File: config.mk
export PLATFORM = asap7
export DESIGN_NAME = instr_decode
export DESIGN_NICKNAME = d
export VERILOG_FILES = /design/src/rtl/instr_decode.sv
export SDC_FILE = /design/constraint.sdc
export NUM_CORES = 1
export LEC_CHECK = 0
export ABC_AREA = 1
export ABC_CLOCK_PERIOD_IN_PS = 505
export BUFFER_PORTS_ARGS = -buffer_cell BUFx2_ASAP7_75t_R
export CAP_MARGIN = 5
export CORE_ASPECT_RATIO = 0.5
export CORE_MARGIN = 1
export CORE_UTILIZATION = 32
export CORNER = TC
export CTS_CLUSTER_SIZE = 10
export DETAILED_ROUTE_END_ITERATION = 8
export GPL_TIMING_DRIVEN = 0
export PLACE_DENSITY_LB_ADDON = 0.12
export SLEW_MARGIN = 40
export SYNTH_ARGS = -nofsm -noshare
export SYNTH_HDL_FRONTEND = slang
export SYNTH_SLANG_ARGS = --single-unit
File: constraint.sdc
# times in ps, capacitances in fF
create_clock -name clk -period 505 [get_ports clk]
set_input_delay 50.5 -clock clk [delete_from_list [all_inputs] [get_ports clk]]
set_output_delay 50.5 -clock clk [all_outputs]
set_load 0.5 [all_outputs]
File: src/rtl/instr_decode.sv
// instr_decode: consumer end of the instruction-fetch stream.
// Buffers pushed instructions in a FIFO, decodes them one at a time and
// dispatches LOAD / CONV commands over valid/ready handshakes.
module instr_decode #(
  parameter int FIFO_DEPTH = 16,
  parameter int INSTR_W    = 64,
  parameter int TAG_W      = 5
) (
  input  logic                          clk,
  input  logic                          rst,
  input  logic [INSTR_W-1:0]            i_instr,
  input  logic [TAG_W-1:0]              i_instr_addr,
  input  logic                          i_instr_enable,
  output logic [7:0]                    o_cmd_ftype,
  output logic [15:0]                   o_cmd_saddr,
  output logic [15:0]                   o_cmd_daddr,
  output logic [7:0]                    o_cmd_memsel,
  output logic [TAG_W-1:0]              o_cmd_tag,
  output logic                          o_ld_valid,
  input  logic                          i_ld_ready,
  input  logic                          i_ld_idle,
  output logic                          o_conv_valid,
  input  logic                          i_conv_ready,
  input  logic                          i_conv_done,
  output logic                          o_busy,
  output logic [$clog2(FIFO_DEPTH):0]   o_fifo_count,
  output logic                          o_err_illegal,
  output logic                          o_err_overflow
);

  localparam int AW = $clog2(FIFO_DEPTH);
  localparam int CW = AW + 1;
  // Reserved low byte is never stored
  localparam int EW = TAG_W + INSTR_W - 8;

  localparam logic [7:0] OP_LOAD = 8'h04;
  localparam logic [7:0] OP_CONV = 8'h81;
  localparam logic [7:0] OP_NOP  = 8'h00;

  typedef enum logic [2:0] {
    S_IDLE,
    S_DECODE,
    S_LD_ISSUE,
    S_CONV_WAIT,
    S_CONV_ISSUE,
    S_CONV_RUN
  } state_t;

  state_t state, state_nxt;

  logic [EW-1:0]  mem [FIFO_DEPTH];
  logic [AW-1:0]  wr_ptr, rd_ptr;
  logic [CW-1:0]  count;
  logic [EW-1:0]  head;
  logic           pop, full, push_ok;
  logic [7:0]     cur_op;
  logic           op_illegal;
  logic           unused_rsvd;

  assign unused_rsvd = ^i_instr[7:0];

  assign head       = mem[rd_ptr];
  assign pop        = (state == S_IDLE) && (count != '0);
  assign full       = (count == CW'(FIFO_DEPTH));
  // A full FIFO still accepts a push when the head leaves in the same cycle
  assign push_ok    = i_instr_enable && (!full || pop);
  assign op_illegal = (cur_op != OP_LOAD) && (cur_op != OP_CONV) && (cur_op != OP_NOP);
  assign o_fifo_count = count;

  // FIFO pointers and occupancy
  always_ff @(posedge clk) begin
    if (rst) begin
      wr_ptr <= '0;
      rd_ptr <= '0;
      count  <= '0;
    end else begin
      if (push_ok) wr_ptr <= wr_ptr + AW'(1);
      if (pop)     rd_ptr <= rd_ptr + AW'(1);
      case ({push_ok, pop})
        2'b10:   count <= count + CW'(1);
        2'b01:   count <= count - CW'(1);
        default: count <= count;
      endcase
    end
  end

  // FIFO storage: {tag, instr[63:8]}
  always_ff @(posedge clk) begin
    if (push_ok) mem[wr_ptr] <= {i_instr_addr, i_instr[INSTR_W-1:8]};
  end

  // Current-instruction register; loaded on the pop that enters DECODE
  always_ff @(posedge clk) begin
    if (rst) begin
      cur_op       <= '0;
      o_cmd_ftype  <= '0;
      o_cmd_saddr  <= '0;
      o_cmd_daddr  <= '0;
      o_cmd_memsel <= '0;
      o_cmd_tag    <= '0;
    end else if (pop) begin
      cur_op       <= head[EW-TAG_W-1 -: 8];
      o_cmd_ftype  <= head[EW-TAG_W-9 -: 8];
      o_cmd_saddr  <= head[EW-TAG_W-17 -: 16];
      o_cmd_daddr  <= head[EW-TAG_W-33 -: 16];
      o_cmd_memsel <= head[7:0];
      o_cmd_tag    <= head[EW-1 -: TAG_W];
    end
  end

  // Sticky error flags
  always_ff @(posedge clk) begin
    if (rst) begin
      o_err_illegal  <= 1'b0;
      o_err_overflow <= 1'b0;
    end else begin
      if (state == S_DECODE && op_illegal) o_err_illegal  <= 1'b1;
      if (i_instr_enable && !push_ok)      o_err_overflow <= 1'b1;
    end
  end

  // State register
  always_ff @(posedge clk) begin
    if (rst) state <= S_IDLE;
    else     state <= state_nxt;
  end

  // Next-state logic
  always_comb begin
    state_nxt = state;
    case (state)
      S_IDLE:       if (pop) state_nxt = S_DECODE;
      S_DECODE: begin
        if (cur_op == OP_LOAD)      state_nxt = S_LD_ISSUE;
        else if (cur_op == OP_CONV) state_nxt = S_CONV_WAIT;
        else                        state_nxt = S_IDLE;
      end
      S_LD_ISSUE:   if (i_ld_ready)   state_nxt = S_IDLE;
      S_CONV_WAIT:  if (i_ld_idle)    state_nxt = S_CONV_ISSUE;
      S_CONV_ISSUE: if (i_conv_ready) state_nxt = S_CONV_RUN;
      S_CONV_RUN:   if (i_conv_done)  state_nxt = S_IDLE;
      default:      state_nxt = S_IDLE;
    endcase
  end

  // Output decode
  always_comb begin
    o_ld_valid   = (state == S_LD_ISSUE);
    o_conv_valid = (state == S_CONV_ISSUE);
    o_busy       = (state != S_IDLE) || (count != '0);
  end

endmodule

# Yosys cells after proc, flatten, opt, wreduce, memory -nomap -nowiden
# Memories as Yosys holds them, arrays and structs flattened. A register that Yosys moved wholly into a read port is not among the register bits.
# Cells that the tools add are included.
# totals
register_bits	18
mem_bits_rw	976
output_inout_bits	63
n_memories	1
# memory_table
memory	depth	word_bits	rd	rd_clocked_by_memory_dff	write_ports	line	rtl
mem	16	61	1	1	1	51	logic [EW-1:0] mem [FIFO_DEPTH];
# classes
addsub	4
n_eq_ne	17
mux	11
reduce_logical	16
# op_table
operator	count
$pmux W3 S6	1
$mux W3	5
$pmux W5 S2	1
$add A4 B1 Y4 const B	2
$eq A8 B3 Y1 const B	1
$eq A8 B8 Y1 const B	1
$ne A8 B3 Y1 const B	1
$ne A8 B8 Y1 const B	1
$reduce_bool A8 Y1	1
$eq A3 B2 Y1 const B	2
$eq A3 B3 Y1 const B	2
$logic_and A1 B1 Y1	6
$ne A2 B2 Y1 const B	3
$add A5 B1 Y5 const B	1
$eq A5 B5 Y1 const B	1
$reduce_and A5 Y1	1
$reduce_bool A5 Y1	1
$sub A5 B1 Y5 const B	1
$mux W2	2
$ne A2 B1 Y1 const B	2
$eq A3 B1 Y1 const B	1
$logic_not A3 Y1	1
$reduce_bool A3 Y1	1
$eq A2 B1 Y1 const B	1
5 further kinds	8

# Longest topological paths before layout
# Gate-level depths: netlist of run 1.
# depth
ltp_word	6
depth_mapped	12

# Worst setup path before layout of run 1
# OpenSTA, ideal clock, no wires.
# synth_timing
kind	register to register
from	register state[1]
to	register count[3] (netlist: o_fifo_count[3])
setup_time_ps	21.4
arrival_time_ps	330.1
slack_ps	153.5
stages_incl_launch_ff	12
path_buffers	0
period_less_slack_ps	351.5
cell_sequence	DFFHQNx1 -> NAND3x1 -> AOI21x1 -> NAND2x1 -> INVx1 -> FAx1 -> INVx1 -> FAx1 -> XOR2x2 -> AND3x1 -> AOI21x1 -> AOI21x1
# synth_via
elab_chain_len	6
# synth_rtl
item	line	rtl
from (decl)	49	state_t state, state_nxt;
from (signal assigned)	125	else state <= state_nxt;
$logic_not A3 Y1 *	63	assign pop = (state == S_IDLE) && (count != '0);
$logic_and A1 B1 Y1 *	63	
$logic_or A1 B1 Y1	66	assign push_ok = i_instr_enable && (!full || pop);
$logic_and A1 B1 Y1	66	
$eq A2 B1 Y1 / $eq A2 B2 Y1 (equally long branches)	79	case ({push_ok, pop})
$pmux W5 S2 / $reduce_bool A2 Y1 (equally long branches)	--	
to (signal assigned)	80	2'b10: count <= count + CW'(1);
to (signal assigned)	81	2'b01: count <= count - CW'(1);
to (signal assigned)	82	default: count <= count;
to (decl)	53	logic [CW-1:0] count;
# Every way passes the cells marked *; elsewhere a longest branch is shown, timed or not.
# A chain may end at the register's enable or synchronous reset.

# Worst setup path in the final report of run 1
# layout_timing
from	register state[1]
to	memory mem[12][41] in the netlist's numbering
# layout_via
elab_chain_len	6
# layout_rtl
item	line	rtl
$logic_not A3 Y1	63	
$logic_and A1 B1 Y1	63	
$logic_or A1 B1 Y1	66	
$logic_and A1 B1 Y1	66	
$mux W1	89	if (push_ok) mem[wr_ptr] <= {i_instr_addr, i_instr[INSTR_W-1:8]};
$mux W1 (not written as such)	89	
to (decl)	51	
# No other way between the ends.

==> impl_metrics.env, run 1 <==
export IMPL_status="complete, no violations"
export IMPL_core_rowCount=124
export IMPL_m2Wirelength_mm=11.4
export IMPL_syn_area_um2=728
export IMPL_seq_power_share_pct=35.3
export IMPL_ys_types=31
export IMPL_antennaDiodeCount=0
export IMPL_layout_cells_non_filler=6144
export IMPL_slew_headroom_pct=58.4
export IMPL_clockPowerShare_pct=33.0
export IMPL_skew_ps=14.7
export IMPL_p_int_uw=6910
export IMPL_arrival_ps=563
export IMPL_holdWs_ps=18.9
export IMPL_initial_core_util_pct=32.3
export IMPL_hold_viol_final=0
export IMPL_cts_tree="built"
export IMPL_slowest_stage="DFFHQNx1"
export IMPL_yosys_most_used_dff="DFFHQNx1"
export IMPL_fp_coreArea_um2=2260
export IMPL_switchingPower_uw=3350
export IMPL_first_pass_iters=4
export IMPL_final_util_pct=35.8
export IMPL_path_clk_slew_ps=12
export IMPL_drt_initial_drc_count=768
export IMPL_worst_setup_path_end_kind="flop"
export IMPL_postSynthAreaPerCell_um2=0.134
export IMPL_place_congestion=0.584
export IMPL_ys_seq_elements=1055
export IMPL_slowest_delay_ps=75
export IMPL_yosysWarnings=1
export IMPL_die_y_um=35.7
export IMPL_critPathLaunchType="flop"
export IMPL_grt_max_degree=15
export IMPL_cts_sinks=1055
export IMPL_rsz0062_at_grt="false"
export IMPL_final_setup_viol_count=0
export IMPL_vias=53510
export IMPL_drcViolationCount=0
export IMPL_cts_root_buf="BUFx16f"
export IMPL_finalSetupTns_ps=0
export IMPL_crit_path_max_fanout=10
export IMPL_wirelength_mm=25.5
export IMPL_switching_share_pct=32.6
export IMPL_syn2layout_area_growth_pct=11.0
export IMPL_route_m3_wl_mm=11.3
export IMPL_ys_seq_area_share_pct=42.2
export IMPL_synth_nets=5499
export IMPL_fillers=10497
export IMPL_leakage_uw=0.784
export IMPL_cp_cell_sequence="NAND2x2 > OAI21x1 > OAI21x1 > NOR2x2 > NAND2x2 > NOR2x2 > BUFx3 > BUFx6f > NAND2x1 > BUFx2 > OAI21x1"
export IMPL_grt_first_pass_wirelength_mm=34.3
export IMPL_min_period_over_period_pct=92.9
export IMPL_first_global_vias=45831
export IMPL_crit_top_cell="OAI21x1"
export IMPL_p_comb_share_pct=31.7
export IMPL_die_area_um2=2480
export IMPL_synth_cells=5421
export IMPL_clk_latency_ps=109
export IMPL_clk_path_buf_depth=3
export IMPL_synthArstFlopShare_pct=0
export IMPL_dpl_hpwl_mm=18.1
export IMPL_port_buffers=68
export IMPL_slew_violations=0
export IMPL_dp_cells=5863
export IMPL_ant_nets=0
export IMPL_post_cts_setup_buffer_count=0
export IMPL_h_tree_depth=3
export IMPL_cts_repair_resized=0
export IMPL_die_x_um=69.5
export IMPL_worstHoldPathType="in -> reg"
export IMPL_ios=139
export IMPL_drv_cap=0
export IMPL_crit_required_ps=599
export IMPL_power_per_cell_area_nw_per_um2=12700
export IMPL_wl_per_cell_um=4.15
export IMPL_nets=5844
export IMPL_power_uw=10300
export IMPL_tightest_slew_ps=133
export IMPL_viasPerCell=8.71
export IMPL_wl_m4_mm=2.23
export IMPL_path_class="reg -> reg"
export IMPL_period_needed_ps=469
export IMPL_drive_gt1_share_pct=21.2
export IMPL_grt_ovfl_total=0
export IMPL_cts_buffers_inserted=115
export IMPL_vdd_drop_max_v=0.00517
export IMPL_track_usage_pct=12.1
export IMPL_max_freq_ghz=2.13
cells in the mapped netlist (5+ instances only):
library cell | instances | share of area (%)
DFFHQNx1 | 1055 | 42
OAI21x1 | 1000 | 16
NAND2x1 | 938 | 11
BUFx2 | 453 | 4.5
AO21x1 | 429 | 5.2
NOR2x1 | 399 | 4.8
AOI21x1 | 378 | 6.1
OA21x2 | 300 | 4.2
INVx1 | 201 | 1.2
OR3x1 | 69 | 0.83
BUFx3 | 61 | 0.73
AOI221x1 | 54 | 1.5
BUFx6f | 15 | 0.30
AND3x1 | 14 | 0.17
AND2x2 | 8 | 0.096
NOR2x2 | 8 | 0.16
BUFx4f | 6 | 0.096
AOI211x1 | 5 | 0.12
timing repair:
| item | 4_1_cts | 5_1_grt |
|---|---|---|
| hold buffers | 160 | 0 |
| endpoints found under the hold margin | 376 | 0 |
| setup endpoints to repair | 0 | 0 |
critical path, delay by kind of cell (launching register included):
kind | cells | cell delay (ps)
buffers and inverters | 3 | 108
and+or+nand+nor | 5 | 149
DFF | 1 | 75
AOI/OAI and AO/OA | 3 | 83
routing by layer:
| metal | GRT usage [%] | up-vias | share of wire (%) |
|---|---|---|---|
| M6 | 0 | 0 | 0.024 |
| M4 | 3.43 | 438 | 8.7 |
| M2 | 31.2 | 31359 | 45 |
| M7 | 0 | - | 0 |
| M3 | 22.6 | 3133 | 44 |
| M1 | - | 18576 | - |
| M5 | 1.66 | 4 | 2.0 |
cells in the final DEF (no fill, tap or decap):
master,count
NOR2x2,8
BUFx2,681
BUFx24,119
INVx2,1
AND2x2,8
AND3x1,14
OA21x2,300
AND2x4,1
AO21x1,429
INVx8,1
OR2x2,2
XOR2x2,3
BUFx4f,6
OR3x1,69
BUFx6f,15
AOI221x1,54
AOI21x1,378
NAND2x2,4
AND4x1,1
OAI21x1,1000
BUFx4,4
AOI211x1,5
BUFx16f,1
DFFHQNx1,1055
OR4x1,1
NAND3x1,3
BUFx5,4
NOR2x1,399
BUFx3,61
INVx1,201
INVx3,1
FAx1,2
OA211x2,1
NAND2x1,938
worst paths after layout:
path	start	to	slack (ps)	cells past startpoint
setup reg to reg	state[1]	mem[12][41]	36	11
hold reg to reg	mem[12][59]	mem[12][59]	51	1
setup / recovery	state[1]	mem[12][41]	36	11
hold / removal	i_instr[55]	mem[10][47]	19	5
sequential cells by signal (all words and copies together), names as in the netlist:
| register | count |
|---|---|
| mem | 976 |
| o_cmd_daddr | 16 |
| o_cmd_saddr | 16 |
| cur_op | 8 |
| o_cmd_ftype | 8 |
| o_cmd_memsel | 8 |
| o_cmd_tag | 5 |
| o_fifo_count | 5 |
| rd_ptr | 4 |
| wr_ptr | 4 |
| state | 3 |
| o_err_illegal | 1 |
| o_err_overflow | 1 |
logic make-up (layout without fill, tap and decap cells):
logic type,count (synthesis),in the layout,synth area share (%)
adder cells (fa/ha/maj),2,2,0.0561
AND/OR/NAND/NOR,1448,1448,17.5
flip-flops,1055,1055,42.2
buffers and inverters,746,1095,7.01
AO/OA/AOI/OAI,2167,2167,33.1
XOR/XNOR,3,3,0.0661
stage by stage:
stage / worst slack (ps) / area, um2
2_1_floorplan: 154 / 728
3_3_place_gp: 51.6 / 744
6_report: 35.9 / 808
4_1_cts: 42.1 / 808
3_5_place_dp: 53.7 / 744
5_1_grt: 30.4 / 808
power by group through the flow:
| stage | Combinational [uW] | Sequential [uW] | Clock [uW] |
|---|---|---|---|
| detailed placement | 3220 | 3690 | 0 |
| global route | 3400 | 3650 | 3490 |
| finish | 3250 | 3620 | 3390 |
| global placement | 3200 | 3680 | 0 |
| CTS | 3250 | 3620 | 3400 |
| floorplan | 2500 | 3640 | 0 |
layout make-up:
type / instances / area [um2] / area share [%]
repair buffers: 228 / 16.6 / 2.06
inverters: 203 / 8.92 / 1.10
multi-input cells: 3620 / 369 / 45.7
clock buffers: 120 / 52.4 / 6.48
well taps: 374 / 10.9 / 1.35
plain buffers: 543 / 42.1 / 5.21
clock inverters: 1 / 0.146 / 0.0180
flip-flops and latches: 1055 / 308 / 38.1
Power figures use the tool's default switching activity.
==> inputs of run 2 (changes only) <==
Settings changed: CORE_UTILIZATION 32 to 28.
==> run 2 against run 1 <==
  * Sequential power barely moved
  * Clock power barely moved
  * Fmax decreased by 0.40%
==> impl_metrics.env, run 2 (synthesized netlist as in run 1, its figures left out) <==
export IMPL_rsz0062_at_grt="false"
export IMPL_wl_per_cell_um=4.28
export IMPL_final_setup_viol_count=0
export IMPL_rrSetupSlack_ps=34
export IMPL_dp_cells=5890
export IMPL_grt_max_degree=15
export IMPL_holdPathEnd="mem[14][25]"
export IMPL_nets=5870
export IMPL_drv_cap=0
export IMPL_use_m4_pct=2.87
export IMPL_tightest_slew_ps=133
export IMPL_crit_start="rd_ptr[0]"
export IMPL_slowest_delay_ps=78
export IMPL_ant_nets=0
export IMPL_hold_depth=5
export IMPL_cts_repair_resized=0
export IMPL_slowest_stage="BUFx2"
export IMPL_layout_cells_non_filler=6196
export IMPL_drt_initial_drc_count=637
export IMPL_power_per_cell_area_nw_per_um2=12600
export IMPL_drcViolationCount=0
export IMPL_final_common_cell="DFFHQNx1"
export IMPL_die_y_um=38.1
export IMPL_fp_coreArea_um2=2590
export IMPL_crit_top_cell="BUFx2"
export IMPL_die_x_um=74.1
export IMPL_worst_setup_path_end_kind="flop"
export IMPL_dpl_hpwl_mm=18.7
export IMPL_vias=53559
export IMPL_max_freq_ghz=2.12
export IMPL_path_class="reg -> reg"
export IMPL_holdWs_ps=20.2
export IMPL_fillers=11819
export IMPL_track_usage_pct=11.0
export IMPL_grt_busiest_layer="M2"
export IMPL_cts_root_buf="BUFx16f"
export IMPL_min_delay_start="i_instr[33]"
export IMPL_first_global_vias=46407
export IMPL_antennaDiodeCount=0
export IMPL_initial_core_util_pct=28.1
export IMPL_final_cell_mix="DFFHQNx1, OAI21x1, NAND2x1"
export IMPL_grt_ovfl_total=0
export IMPL_leakage_uw=0.785
export IMPL_first_pass_iters=5
export IMPL_cp_num_buf_inv=5
export IMPL_h_tree_depth=3
export IMPL_status="complete, no violations"
export IMPL_critPathTopFamily="buffers and inverters"
export IMPL_die_area_um2=2820
export IMPL_use_m2_pct=28.1
export IMPL_port_buffers=68
export IMPL_final_cell_area_um2=810
export IMPL_cts_sinks=1055
export IMPL_arrival_ps=568
export IMPL_reg2reg_to="o_cmd_ftype[2]"
export IMPL_cts_buffers_inserted=115
export IMPL_top_register="mem"
export IMPL_cts_tree="built"
export IMPL_worstHoldPathType="in -> reg"
export IMPL_reg2reg_depth=9
export IMPL_vdd_drop_max_v=0.00440
export IMPL_skew_ps=14.0
export IMPL_period_needed_ps=471
export IMPL_crit_required_ps=602
export IMPL_slew_violations=0
export IMPL_finalSetupTns_ps=0
export IMPL_cp_cell_sequence="BUFx2 > INVx1 > BUFx2 > BUFx2 > BUFx2 > AOI21x1 > OR3x1 > AOI21x1 > AOI21x1"
export IMPL_slew_headroom_pct=58.3
export IMPL_worst_slack_ps=34.0
export IMPL_hold_viol_final=0
export IMPL_path_clk_slew_ps=13
export IMPL_core_rowCount=133
export IMPL_syn2layout_area_growth_pct=11.3
export IMPL_largest_reg_flops=976
export IMPL_wirelength_mm=26.5
export IMPL_clk_latency_ps=107
export IMPL_m3_usage_pct=21.1
export IMPL_rr_startpoint="rd_ptr[0]"
export IMPL_viasPerCell=8.64
export IMPL_ios=139
export IMPL_place_ws_ps=42.2
export IMPL_place_congestion=0.573
export IMPL_dpl_cell_area_um2=745
export IMPL_grt_first_pass_wirelength_mm=35.4
export IMPL_critPathLaunchType="flop"
export IMPL_crit_path_max_fanout=10
export IMPL_min_period_over_period_pct=93.3
export IMPL_drive_gt1_share_pct=21.5
export IMPL_largest_registers="mem (976), o_cmd_daddr (16), o_cmd_saddr (16)"
export IMPL_clk_path_buf_depth=3
-- run 2: cell types whose count changed in the layout (fill, tap and decap cells not counted), sizes merged --
| cell | delta |
|---|---|
| INV | +1 |
| BUF | +24 |
-- run 2: metrics by stage --
step / power [uW] / utilization, %
after floorplan: 6140 / -
after global placement: 6910 / 28.8
after detailed placement: 6930 / 28.8
after CTS: 10300 / 31.3
after global routing: 10500 / 31.3
final: 10200 / 31.3
-- run 2: worst max-delay path by stage --
stage	depth (start not counted)	slack (ps)	endpoint
after floorplan	11	154	o_fifo_count[3]
after global placement	9	39	o_cmd_ftype[2]
after detailed placement	9	42	o_cmd_ftype[2]
after CTS	9	29	o_cmd_saddr[14]
after global routing	9	15	o_cmd_ftype[2]
final	9	34	o_cmd_ftype[2]
-- run 2: worst reg2reg max path, stage by stage, from the launching register on --
cell and delay (ps):
DFFHQNx1 56, BUFx2 32, INVx1 28, BUFx2 66, BUFx2 82, BUFx2 84, AOI21x1 45, OR3x1 36
AOI21x1 19, AOI21x1 14
-- run 2: power breakdown --
part	internal (uW)	switching, uW	total [uW]
clock network	2320	1040	3360
registers	3270	354	3620
logic	1290	1970	3260
total	6880	3360	10200
-- run 2: cell type report --
class	instances	area, um2	share of cell area [%]
flip-flops and latches	1055	308	38.0
plain buffers	543	42.1	5.20
clock buffers	118	51.5	6.36
repair buffers	254	18.5	2.29
inverters	203	8.92	1.10
multi-input cells	3620	369	45.6
well taps	401	11.7	1.44
clock inverters	2	0.292	0.0360
-- run 2: layer usage --
layer / routed length, um / up-vias
M1: - / 18627
M2: 11900 / 31629
M3: 12000 / 2901
M4: 2080 / 402
M5: 512 / 0
M6: 0 / 0
M7: 0 / -
-- run 2: what timing repair did --
item                      CTS  global route
hold buffers              186             0
hold endpoints to repair  390             0
setup buffers               0             0
==> inputs of run 3 (changes only) <==
Settings changed: RECOVER_POWER from default to 25.
==> run 3 against run 2 <==
  * Routed wire length about the same
  * Design area about the same
  * Total power about the same
  * Worst setup slack lost 10 ps
  * Global-route usage unchanged
  * Non-clock buffer count stayed put
  * Clock skew rose by 0.12 ps
  * Flip-flop and latch count did not move
  * Die area unchanged
  * Critical path type unchanged
  * Critical path depth stayed put
==> impl_metrics.env, run 3 (synthesized netlist as in run 1, its figures left out) <==
export IMPL_syn2layout_area_growth_pct=11.2
export IMPL_power_per_cell_area_nw_per_um2=12600
export IMPL_fp_coreArea_um2=2590
export IMPL_worst_slack_ps=23.6
export IMPL_grt_first_pass_wirelength_mm=35.4
export IMPL_switching_share_pct=32.8
export IMPL_rr_startpoint="state[2]"
export IMPL_place_congestion=0.573
export IMPL_crit_required_ps=585
export IMPL_drt_initial_drc_count=612
export IMPL_final_util_pct=31.3
export IMPL_worst_setup_path_end_kind="flop"
export IMPL_wl_per_cell_um=4.28
export IMPL_cp_num_buf_inv=3
export IMPL_vdd_drop_max_v=0.00440
export IMPL_cp_cell_sequence="INVx1 > OAI21x1 > OAI21x1 > OR3x1 > NOR2x1 > BUFx2 > BUFx2 > NAND2x1 > OAI21x1"
export IMPL_ant_nets=0
export IMPL_post_cts_setup_buffer_count=0
export IMPL_port_buffers=68
export IMPL_slowest_delay_ps=73
export IMPL_initial_core_util_pct=28.1
export IMPL_clockPowerShare_pct=32.8
export IMPL_dpl_hpwl_mm=18.7
export IMPL_hold_depth=5
export IMPL_grt_max_degree=15
export IMPL_largest_registers="mem (976), o_cmd_daddr (16), o_cmd_saddr (16)"
export IMPL_seq_power_share_pct=35.4
export IMPL_dpl_cell_area_um2=745
export IMPL_first_global_vias=46407
export IMPL_cts_sinks=1055
export IMPL_finalSetupTns_ps=0
export IMPL_wl_m4_mm=2.07
export IMPL_switchingPower_uw=3360
export IMPL_cts_tree="built"
export IMPL_vias=53698
export IMPL_clk_latency_ps=107
export IMPL_holdPathEnd="mem[14][25]"
export IMPL_slew_violations=0
export IMPL_p_comb_share_pct=31.8
export IMPL_ios=139
export IMPL_status="complete, no violations"
export IMPL_die_x_um=74.1
export IMPL_critPathLaunchType="flop"
export IMPL_min_period_over_period_pct=95.3
export IMPL_max_freq_ghz=2.08
export IMPL_leakage_uw=0.784
export IMPL_arrival_ps=562
export IMPL_first_pass_iters=4
export IMPL_multiInputGateArea_um2=369
export IMPL_regArea_um2=308
export IMPL_h_tree_depth=3
export IMPL_route_m3_wl_mm=12.0
export IMPL_final_cell_mix="DFFHQNx1, OAI21x1, NAND2x1"
export IMPL_drv_cap=0
export IMPL_m3_usage_pct=21.1
export IMPL_crit_top_cell="OAI21x1"
export IMPL_holdWs_ps=20.0
export IMPL_top_register="mem"
export IMPL_p_int_uw=6880
export IMPL_reg2reg_to="mem[1][56]"
export IMPL_cts_buffers_inserted=115
export IMPL_core_rowCount=133
export IMPL_cts_root_buf="BUFx16f"
export IMPL_final_cell_area_um2=810
export IMPL_cts_repair_resized=0
export IMPL_final_setup_viol_count=0
export IMPL_grt_ovfl_total=0
export IMPL_clk_path_buf_depth=3
export IMPL_nets=5870
export IMPL_slowest_stage="DFFHQNx1"
export IMPL_track_usage_pct=11.0
export IMPL_drive_gt1_share_pct=21.4
export IMPL_path_class="reg -> reg"
export IMPL_m2Wirelength_mm=11.9
export IMPL_largest_reg_flops=976
export IMPL_min_delay_start="i_instr[33]"
export IMPL_die_area_um2=2820
export IMPL_tightest_slew_ps=136
export IMPL_fillers=11826
export IMPL_crit_path_max_fanout=10
export IMPL_rrSetupSlack_ps=24
export IMPL_reg2reg_depth=9
export IMPL_skew_ps=14.1
export IMPL_antennaDiodeCount=0
export IMPL_drcViolationCount=0
export IMPL_slew_headroom_pct=57.4
export IMPL_rsz0062_at_grt="false"
export IMPL_wirelength_mm=26.5
export IMPL_hold_viol_final=0
export IMPL_viasPerCell=8.67
export IMPL_crit_start="state[2]"
export IMPL_final_common_cell="DFFHQNx1"
export IMPL_use_m2_pct=28.1
export IMPL_path_clk_slew_ps=13
export IMPL_critPathTopFamily="buffers and inverters"
export IMPL_use_m4_pct=2.87
export IMPL_place_ws_ps=42.2
export IMPL_worstHoldPathType="in -> reg"
export IMPL_die_y_um=38.1
export IMPL_period_needed_ps=481
export IMPL_grt_busiest_layer="M2"
run 3: cell count changes in the layout (fill, tap and decap cells not counted), moves of 2 or more:
cell,change
BUFx3,-16
NOR2x2,-2
INVx1,+2
BUFx2,+17
NOR2x1,+2
run 3: worst max path at each step:
stage,endpoint,cells past startpoint,slack (ps)
6_report,mem[1][56],9,24
5_1_grt,mem[13][58],11,9
4_1_cts,o_cmd_saddr[14],9,29
3_5_place_dp,o_cmd_ftype[2],9,42
3_3_place_gp,o_cmd_ftype[2],9,39
2_1_floorplan,o_fifo_count[3],11,154
run 3: power by group through the flow:
stage | Combinational (uW) | Sequential [uW] | Clock [uW]
after CTS | 3270 | 3620 | 3370
after global placement | 3230 | 3680 | 0
final | 3260 | 3620 | 3360
after global routing | 3410 | 3650 | 3470
after floorplan | 2500 | 3640 | 0
after detailed placement | 3240 | 3690 | 0
run 3: what timing repair did:
item	in CTS	in global routing
hold endpoints to repair	390	0
endpoints found under the setup margin	0	0
hold buffers	186	0
run 3: worst min-delay path, delay by kind of cell:
family                 cells  cell delay [ps]
AO/OA/AOI/OAI              1                9
AND/OR/NAND/NOR            1               17
buffers and inverters      3               63
run 3: metal layers:
layer | vias up | share of wire [%]
M1 | 18627 | -
M2 | 31805 | 45
M3 | 2864 | 45
M4 | 402 | 7.8
M5 | 0 | 1.9
M6 | 0 | 0
M7 | - | 0
run 3: cell type report:
| class | instances | area share, % |
|---|---|---|
| inverter | 203 | 1.10 |
| clock buffer | 118 | 6.36 |
| buffer | 543 | 5.16 |
| sequential | 1055 | 38.0 |
| clock inverter | 2 | 0.0360 |
| tap | 401 | 1.44 |
| timing repair buffer | 254 | 2.29 |
| multi-input combinational | 3620 | 45.6 |
run 3: metrics by stage:
stage,instances,power (uW)
4_1_cts,6196,10300
2_1_floorplan,5421,6140
5_1_grt,6196,10500
3_3_place_gp,5890,6910
6_report,6196,10200
3_5_place_dp,5890,6930
